[config.mk]
export PLATFORM = ihp-sg13g2
export DESIGN_NAME = hnd_receiver
export DESIGN_NICKNAME = d
export VERILOG_FILES = /design/src/rtl/hnd_receiver.sv
export SDC_FILE = /design/constraint.sdc
export NUM_CORES = 1
export LEC_CHECK = 0
export ABC_AREA = 1
export BUFFER_PORTS_ARGS = -buffer_cell sg13g2_buf_2
export CORE_MARGIN = 20
export CORE_UTILIZATION = 40
export DETAILED_ROUTE_END_ITERATION = 8
export MAX_ROUTING_LAYER = Metal4
export PLACE_DENSITY_LB_ADDON = 0.15
export SYNTH_ARGS = -nofsm -noshare
export SYNTH_HDL_FRONTEND = slang
export SYNTH_SLANG_ARGS = --single-unit
[constraint.sdc]
create_clock -name clk -period 1.2 [get_ports clk]
set_input_delay 0.06 -clock clk [delete_from_list [all_inputs] [get_ports clk]]
set_output_delay 0.06 -clock clk [all_outputs]
set_load 0.01 [all_outputs]
[src/rtl/hnd_receiver.sv]
// hnd_receiver: serial handshake-lane frame receiver.
// Frames are 9 bits, MSB first: start(1), pid[2:0], pid_n[2:0], seqNum, seqNum_n.
// A frame is decoded on the clock edge that samples its last payload bit, so
// every pulse and status update is visible during the CHECK cycle that follows.
// All outputs come straight from flops.
module hnd_receiver #(
  parameter logic [2:0]  PID_READY = 3'b001,
  parameter logic [2:0]  PID_ACK   = 3'b010,
  parameter logic [2:0]  PID_LOST  = 3'b100,
  parameter int unsigned CNT_W     = 4
) (
  input  logic             clk,
  input  logic             rst,
  input  logic             serial_in_h,
  input  logic             game_active,
  output logic             ack_received,
  output logic             ack_seqNum,
  output logic             send_ready_ACK,
  output logic             rx_seqNum,
  output logic             opponent_ready,
  output logic             opponent_lost,
  output logic [CNT_W-1:0] hnd_error_cnt,
  output logic [CNT_W-1:0] acks_received_cnt
);

  typedef enum logic [1:0] {
    ST_IDLE  = 2'd0,
    ST_RECV  = 2'd1,
    ST_CHECK = 2'd2
  } state_t;

  // True when both complement fields are exact inverses of their data fields.
  function automatic logic complement_ok(input logic [2:0] pid, input logic [2:0] pid_n,
                                         input logic seq, input logic seq_n);
    return (pid_n == ~pid) && (seq_n == ~seq);
  endfunction

  // True when the pid is one of the three handshake codes this lane carries.
  function automatic logic pid_known(input logic [2:0] pid);
    return (pid == PID_READY) || (pid == PID_ACK) || (pid == PID_LOST);
  endfunction

  // FSM and payload datapath
  state_t     state_r;
  state_t     state_nxt_s;
  logic [2:0] bit_cnt_r;
  logic [2:0] bit_cnt_nxt_s;
  logic [6:0] shift_r;
  logic [6:0] shift_nxt_s;

  // Frame decode
  logic       frame_done_s;
  logic [7:0] frame_s;
  logic [2:0] pid_s;
  logic [2:0] pid_n_s;
  logic       seq_s;
  logic       seq_n_s;
  logic       valid_s;

  // Output / status registers and their next values
  logic             ack_received_r;
  logic             ack_received_nxt_s;
  logic             ack_seq_r;
  logic             ack_seq_nxt_s;
  logic             send_ready_ack_r;
  logic             send_ready_ack_nxt_s;
  logic             rx_seq_r;
  logic             rx_seq_nxt_s;
  logic             opp_ready_r;
  logic             opp_ready_nxt_s;
  logic             opp_lost_r;
  logic             opp_lost_nxt_s;
  logic [CNT_W-1:0] err_cnt_r;
  logic [CNT_W-1:0] err_cnt_nxt_s;
  logic [CNT_W-1:0] ack_cnt_r;
  logic [CNT_W-1:0] ack_cnt_nxt_s;
  logic             last_seq_r;
  logic             last_seq_nxt_s;

  // State register: FSM state, payload bit counter and shift register.
  always_ff @(posedge clk) begin
    if (rst) begin
      state_r   <= ST_IDLE;
      bit_cnt_r <= 3'd0;
      shift_r   <= 7'd0;
    end else begin
      state_r   <= state_nxt_s;
      bit_cnt_r <= bit_cnt_nxt_s;
      shift_r   <= shift_nxt_s;
    end
  end

  // Next-state logic: start bit detection, payload shifting, CHECK turnaround.
  always_comb begin
    state_nxt_s   = state_r;
    bit_cnt_nxt_s = bit_cnt_r;
    shift_nxt_s   = shift_r;
    case (state_r)
      ST_IDLE: begin
        if (serial_in_h) begin
          state_nxt_s   = ST_RECV;
          bit_cnt_nxt_s = 3'd0;
        end else begin
          state_nxt_s   = ST_IDLE;
        end
      end
      ST_RECV: begin
        // Every RECV cycle consumes one payload bit; a 1 here is never a start bit.
        shift_nxt_s = {shift_r[5:0], serial_in_h};
        if (bit_cnt_r == 3'd7) begin
          state_nxt_s   = ST_CHECK;
          bit_cnt_nxt_s = 3'd0;
        end else begin
          state_nxt_s   = ST_RECV;
          bit_cnt_nxt_s = bit_cnt_r + 3'd1;
        end
      end
      ST_CHECK: begin
        // A start bit here begins a back-to-back frame without losing a bit.
        if (serial_in_h) begin
          state_nxt_s   = ST_RECV;
          bit_cnt_nxt_s = 3'd0;
        end else begin
          state_nxt_s   = ST_IDLE;
        end
      end
      default: begin
        state_nxt_s   = ST_IDLE;
        bit_cnt_nxt_s = 3'd0;
        shift_nxt_s   = 7'd0;
      end
    endcase
  end

  // Output logic: decode the completed frame and compute next output/status values.
  always_comb begin
    frame_done_s = (state_r == ST_RECV) && (bit_cnt_r == 3'd7);
    frame_s      = {shift_r, serial_in_h};
    pid_s        = frame_s[7:5];
    pid_n_s      = frame_s[4:2];
    seq_s        = frame_s[1];
    seq_n_s      = frame_s[0];
    valid_s      = complement_ok(pid_s, pid_n_s, seq_s, seq_n_s) && pid_known(pid_s);

    ack_received_nxt_s   = 1'b0;
    send_ready_ack_nxt_s = 1'b0;
    ack_seq_nxt_s        = ack_seq_r;
    rx_seq_nxt_s         = rx_seq_r;
    opp_ready_nxt_s      = opp_ready_r;
    opp_lost_nxt_s       = opp_lost_r;
    err_cnt_nxt_s        = err_cnt_r;
    ack_cnt_nxt_s        = ack_cnt_r;
    last_seq_nxt_s       = last_seq_r;

    if (frame_done_s) begin
      if (!valid_s) begin
        // Rejected frame: only the saturating error counter moves.
        if (err_cnt_r != {CNT_W{1'b1}}) begin
          err_cnt_nxt_s = err_cnt_r + CNT_W'(1);
        end else begin
          err_cnt_nxt_s = err_cnt_r;
        end
      end else if (pid_s == PID_ACK) begin
        ack_received_nxt_s = 1'b1;
        ack_seq_nxt_s      = seq_s;
        ack_cnt_nxt_s      = ack_cnt_r + CNT_W'(1);
      end else begin
        // READY or LOST: always acknowledged, duplicates included.
        send_ready_ack_nxt_s = 1'b1;
        rx_seq_nxt_s         = seq_s;
        if (seq_s != last_seq_r) begin
          last_seq_nxt_s = seq_s;
          if ((pid_s == PID_READY) && !game_active) begin
            opp_ready_nxt_s = 1'b1;
            opp_lost_nxt_s  = 1'b0;
          end else if ((pid_s == PID_LOST) && game_active) begin
            opp_lost_nxt_s  = 1'b1;
          end else begin
            opp_ready_nxt_s = opp_ready_r;
            opp_lost_nxt_s  = opp_lost_r;
          end
        end else begin
          last_seq_nxt_s = last_seq_r;
        end
      end
    end else begin
      err_cnt_nxt_s = err_cnt_r;
    end

    // A running game always drops the ready flag; a READY cannot set it then.
    if (game_active) begin
      opp_ready_nxt_s = 1'b0;
    end else begin
      opp_ready_nxt_s = opp_ready_nxt_s;
    end
  end

  // Output register: pulses, captured sequence numbers, status levels, counters.
  always_ff @(posedge clk) begin
    if (rst) begin
      ack_received_r   <= 1'b0;
      ack_seq_r        <= 1'b0;
      send_ready_ack_r <= 1'b0;
      rx_seq_r         <= 1'b0;
      opp_ready_r      <= 1'b0;
      opp_lost_r       <= 1'b0;
      err_cnt_r        <= {CNT_W{1'b0}};
      ack_cnt_r        <= {CNT_W{1'b0}};
      last_seq_r       <= 1'b1;
    end else begin
      ack_received_r   <= ack_received_nxt_s;
      ack_seq_r        <= ack_seq_nxt_s;
      send_ready_ack_r <= send_ready_ack_nxt_s;
      rx_seq_r         <= rx_seq_nxt_s;
      opp_ready_r      <= opp_ready_nxt_s;
      opp_lost_r       <= opp_lost_nxt_s;
      err_cnt_r        <= err_cnt_nxt_s;
      ack_cnt_r        <= ack_cnt_nxt_s;
      last_seq_r       <= last_seq_nxt_s;
    end
  end

  assign ack_received      = ack_received_r;
  assign ack_seqNum        = ack_seq_r;
  assign send_ready_ACK    = send_ready_ack_r;
  assign rx_seqNum         = rx_seq_r;
  assign opponent_ready    = opp_ready_r;
  assign opponent_lost     = opp_lost_r;
  assign hnd_error_cnt     = err_cnt_r;
  assign acks_received_cnt = ack_cnt_r;

endmodule

# [Word-level counts from Yosys, hierarchy flattened]
# Cells that the tools add are included.
[word_totals] reg_bits=27 inputBits=4 output_inout_bits=14 word_cells=61
[op_classes] n_addsub=3 n_eq_ne=11 mux=11 n_bitwise=5 n_reduce_logical=19
[ops] op="7-bit one-hot mux with 2 select lines" count=1
[ops] op="5-bit AND reduction" count=2
[ops] op="3-bit AND reduction" count=3
[ops] op="4-bit by 1-bit adder with 4-bit output (second input constant)" count=2
[ops] op="3-bit == test (second input constant)" count=2
[ops] op="3-bit 2-to-1 mux" count=2
[ops] op="3-bit one-hot mux with 2 select lines" count=1
[ops] op="1-bit logical AND" count=5
[ops] op="1-bit 2-to-1 mux" count=5
[ops] op="4-bit inequality test (second input constant)" count=1
[ops] op="1-bit NOT" count=4
[ops] op="2-bit one-hot mux with 2 select lines" count=1
[ops] op="4-bit AND reduction" count=1
[ops] op="2-bit OR reduction" count=2
[ops] op="3-bit by 1-bit adder with 3-bit output (second input constant)" count=1
[ops] op="3-bit by 1-bit == test with 1-bit output (second input constant)" count=1
[ops] op="3-bit by 2-bit == test with 1-bit output (second input constant)" count=1
[ops] op="3-bit == test" count=1
[ops] op="3-bit NOT" count=1
[ops] op="3-bit OR reduction" count=1
[ops] op="2-bit by 1-bit == test with 1-bit output (second input constant)" count=1
[ops] op="2-bit == test (second input constant)" count=1
[ops] op="2-bit zero test" count=1
[ops] op="1-bit logical OR" count=2
[ops] op="6 further kinds" count=6

# [Depth between registers and ports, before layout]
[depth] depth_word=6 ltp_mapped=9

# [Least setup slack after synthesis]
# No wires, ideal clock.
[synth_path] path_type="register to register" from="register state_r[0]" to="register ack_cnt_r[2], in the netlist acks_received_cnt[2]" setup_time_ns=0.126 arrival_ns=0.901 required_ns=1.074 slack_ns=0.173 stages_incl_launch_ff=9 period_less_slack_ns=1.027 cell_sequence="dfrbpq_1 inv_4 nor2_2 nor2b_2 inv_1 nor3_2 nand2_1 nand2_1 a21oi_1"
[synth_via] elab_chain_cells=3
[synth_lines] element="start: declaration" line="44" rtl="state_t state_r;"
[synth_lines] element="start signal: assignment" line="87" rtl="state_r <= state_nxt_s;"
[synth_lines] element="2-bit by 1-bit == test with 1-bit output" line="137" rtl="frame_done_s = (state_r == ST_RECV) && (bit_cnt_r == 3'd7);"
[synth_lines] element="1-bit logical AND" line="137"
[synth_lines] element="3-bit AND reduction (no line)"
[synth_lines] element="end signal: assignment" line="208" rtl="ack_cnt_r <= {CNT_W{1'b0}};"
[synth_lines] element="end signal: assignment" line="218" rtl="ack_cnt_r <= ack_cnt_nxt_s;"
[synth_lines] element="end: declaration" line="75" rtl="logic [CNT_W-1:0] ack_cnt_r;"
# No other way between the ends.
# A chain may end at the register's enable or synchronous reset.

# [Final worst setup path]
[layout_path] from="register state_r[0]" to="register rx_seq_r, in the netlist rx_seqNum"
[layout_via] elab_chain_cells=3
[layout_lines] element="2-bit by 1-bit == test with 1-bit output" line="137"
[layout_lines] element="1-bit logical AND" line="137"
[layout_lines] element="3-bit AND reduction (no line)"
[layout_lines] element="end signal: assignment" line="214" rtl="rx_seq_r <= rx_seq_nxt_s;"
[layout_lines] element="end: declaration" line="67" rtl="logic rx_seq_r;"
# No other way between the ends.

==> flow_summary.yaml <==
setup_path:
  worstSetupPathType: "register to register"
  end_kind: "register"
  path_max_fanout: 5
  ff2ff_path_depth: 8
  r2r_slack_ns: 0.11
  critPathSlowestCell: "dfrbpq_1"
  crit_chain: "inv_4, nor2_2, nor2b_2, inv_1, nor3_2, buf_1, nand3_1, a21oi_1"
  critPathMaxStageDelay_ns: 0.23
  cp.required_ns: 1.27
  critical_path_arrival_ns: 1.16
  reg2reg_from: "state_r[0]"
  reg2reg_to: "rx_seqNum"
  cp-start-kind: "register"
routing:
  drt_iter0_markers: 35
  firstDrtPassIters: 4
  routed_wl_um: 3872
  wl_metal2_um: 2229
  dr_wl_metal3_um: 1612
  viasPerCell: 5.074
  metal4WireLength_um: 30
  route.vias.total: 1101
  wl_per_cell_um: 17.84
  drc: 0
  drtAntennaViolNets: 0
synth:
  yosysUniqueCellTypes: 24
  syn_inst: 163
  ys_seq_elements: 27
  ys_warn_count: 1
  synth.avg_cell_area_um2: 15.47
  ys_seq_area_share_pct: 52.45
  netlist_area_um2: 2522
sta:
  drv_slew: 0
  fmax_ghz: 0.9145
  period_needed_ns: 1.094
  worstMarginPinSlew_ns: 0.1703
  clock_skew_ns: 0.003961
  setup_violations: 0
  worst_slack_ns: 0.1065
  maxSlewHeadroom_pct: 93.21
  finalHoldViolCount: 0
  rsz0062_at_grt: "true"
  finalCritPeriodShare_pct: 91.13
  drv_fanout: 0
finish:
  final_common_cell: "nand2_1"
  area_growth_pct: 17.55
  most-common-layout-cells: "nand2_1 (29), nor2_1 (27), tiehi (27)"
  design_area_um2: 2965
  final-instance-count-excl-fill: 217
  antenna_cells: 0
  fin_nets: 222
  drive_gt1_share_pct: 14.75
  fin_util_pct: 49.52
floorplanning:
  row_count: 20
  taps: 0
  core_area_um2: 5988
  dieWidth_um: 119.4
  dieHeight_um: 119.4
  io_pins: 18
  start_util_pct: 42.12
  die_area_um2: 14260
clock_tree:
  cts_num_sinks: 27
  numCtsBuffers: 5
  postCtsSetupRepairBufs: 0
  clk_pin_slew_worst_paths_ns: 0.05
  cts_tree: "done"
  htreeDepth: 2
  clk_latency_ns: 0.19
  cts_buffer_depth: 2
  clock-root-buffer: "buf_4"
global_routing:
  grt_pass1_wl_um: 6436
  grt_usage_pct: 5.675
  grt_pass1_vias: 1141
  overflow: 0
  grt_max_degree: 9
  grt_antenna_before_repair: 0
placed_design:
  hpwlAfterDp_um: 3064
  dp_cells: 211
  post_dp_cell_area_um2: 2878
  gp_congestion: 0.5670
  post-place-ws_ns: 0.08100
  port_buffers: 17
power:
  power_density_nw_per_um2: 550.7
  irDropWorstVdd_uv: 6348
  p_leak_nw: 196.5
worst_hold_path:
  whs_path_depth: 4
  min-delay-start: "game_active"
  hp-class: "input pin to register"
  hold_path_end: "opponent_ready"
run:
  drv_cap: 0
run_status:
  status: "finished, final reports clean"
## sequential cells by signal (all words and copies together) (netlist names)
register and cells:
send_ready_ACK 1, ack_received 1, last_seq_r 1, acks_received_cnt 4, bit_cnt_r 3, shift_r 7, rx_seqNum 1, opponent_lost 1
hnd_error_cnt 4, ack_seqNum 1, state_r 2, opponent_ready 1
## critical path, delay by kind of cell, from the launching register on
kind                   cells  cell delay, ns
flip-flops                 1            0.23
AND/OR/NAND/NOR            4            0.40
AO/OA/AOI/OAI              1            0.09
buffers and inverters      3            0.25
## Yosys cell counts, drive strengths merged
master  count  share of area (%)
nor3        3                1.4
nor2       29                8.5
inv        16                3.7
a221oi      2                1.2
o21ai       3                1.1
nand3b      1               0.50
tiehi       1               0.29
nand3      12                4.3
xnor2       8                4.6
dfrbpq     27                 52
nand2b      1               0.36
a22oi       7                3.0
xor2        4                2.3
nand2      31                9.2
nor2b       3                1.2
a21oi      10                3.6
buf         5                2.4
## cell families (layout without fill, tap and decap cells)
group	after synthesis	count (layout)	synth area share [%]
other	1	27	0.2878
xor gates and xnor gates	12	12	6.907
DFF	27	27	52.45
AOI/OAI and AO/OA	22	22	8.839
buffers and inverters	21	49	6.044
and+or+nand+nor	80	80	25.47
## metal layers
metal	GRT usage, %	share of wire, %	vias up
Metal5	-	0	-
Metal4	0	0.77	0
Metal3	6.073	42	10
Metal2	10.82	58	465
Metal1	-	-	626
## metrics by stage
stage	power (W)	hold slack, ns	TNS (ns)
after floorplan	0.001288	0.1790	0
after global placement	0.001304	0.2621	0
after detailed placement	0.001305	0.2574	0
after CTS	0.001652	0.04164	0
after global routing	0.001692	0.03920	-0.008249
final	0.001633	0.05460	0
## cell type report
class / instances / area [µm²]
Sequential cell: 27 / 1328
Inverter: 16 / 92.53
Multi-Input combinational cell: 114 / 1043
Tie cell: 27 / 196.0
Fill cell: 370 / 3023
Timing Repair Buffer: 27 / 226.8
Clock buffer: 5 / 72.58
Clock inverter: 1 / 5.443
## how the worst max path moves through the flow
stage,from,to,slack (ns),depth (start not counted)
floorplan,state_r[0],acks_received_cnt[2],0.17,8
global placement,shift_r[5],ack_seqNum,0.09,8
detailed placement,shift_r[5],ack_seqNum,0.08,8
CTS,shift_r[5],ack_seqNum,0.05,8
global route,state_r[0],rx_seqNum,-0.008,8
finish,state_r[0],rx_seqNum,0.11,8
## report_power, final
group / switching (W) / internal, W
Combinational: 0.0000430 / 0.0000206
Sequential: 0.00000593 / 0.00122
Clock: 0.000186 / 0.000157
## what timing repair did
item,4_1_cts,5_1_grt
hold endpoints to repair,0,0
gates resized for setup,0,4
endpoints found under the setup margin,0,8
hold buffers,0,0
(Power assumes the default switching activity.)
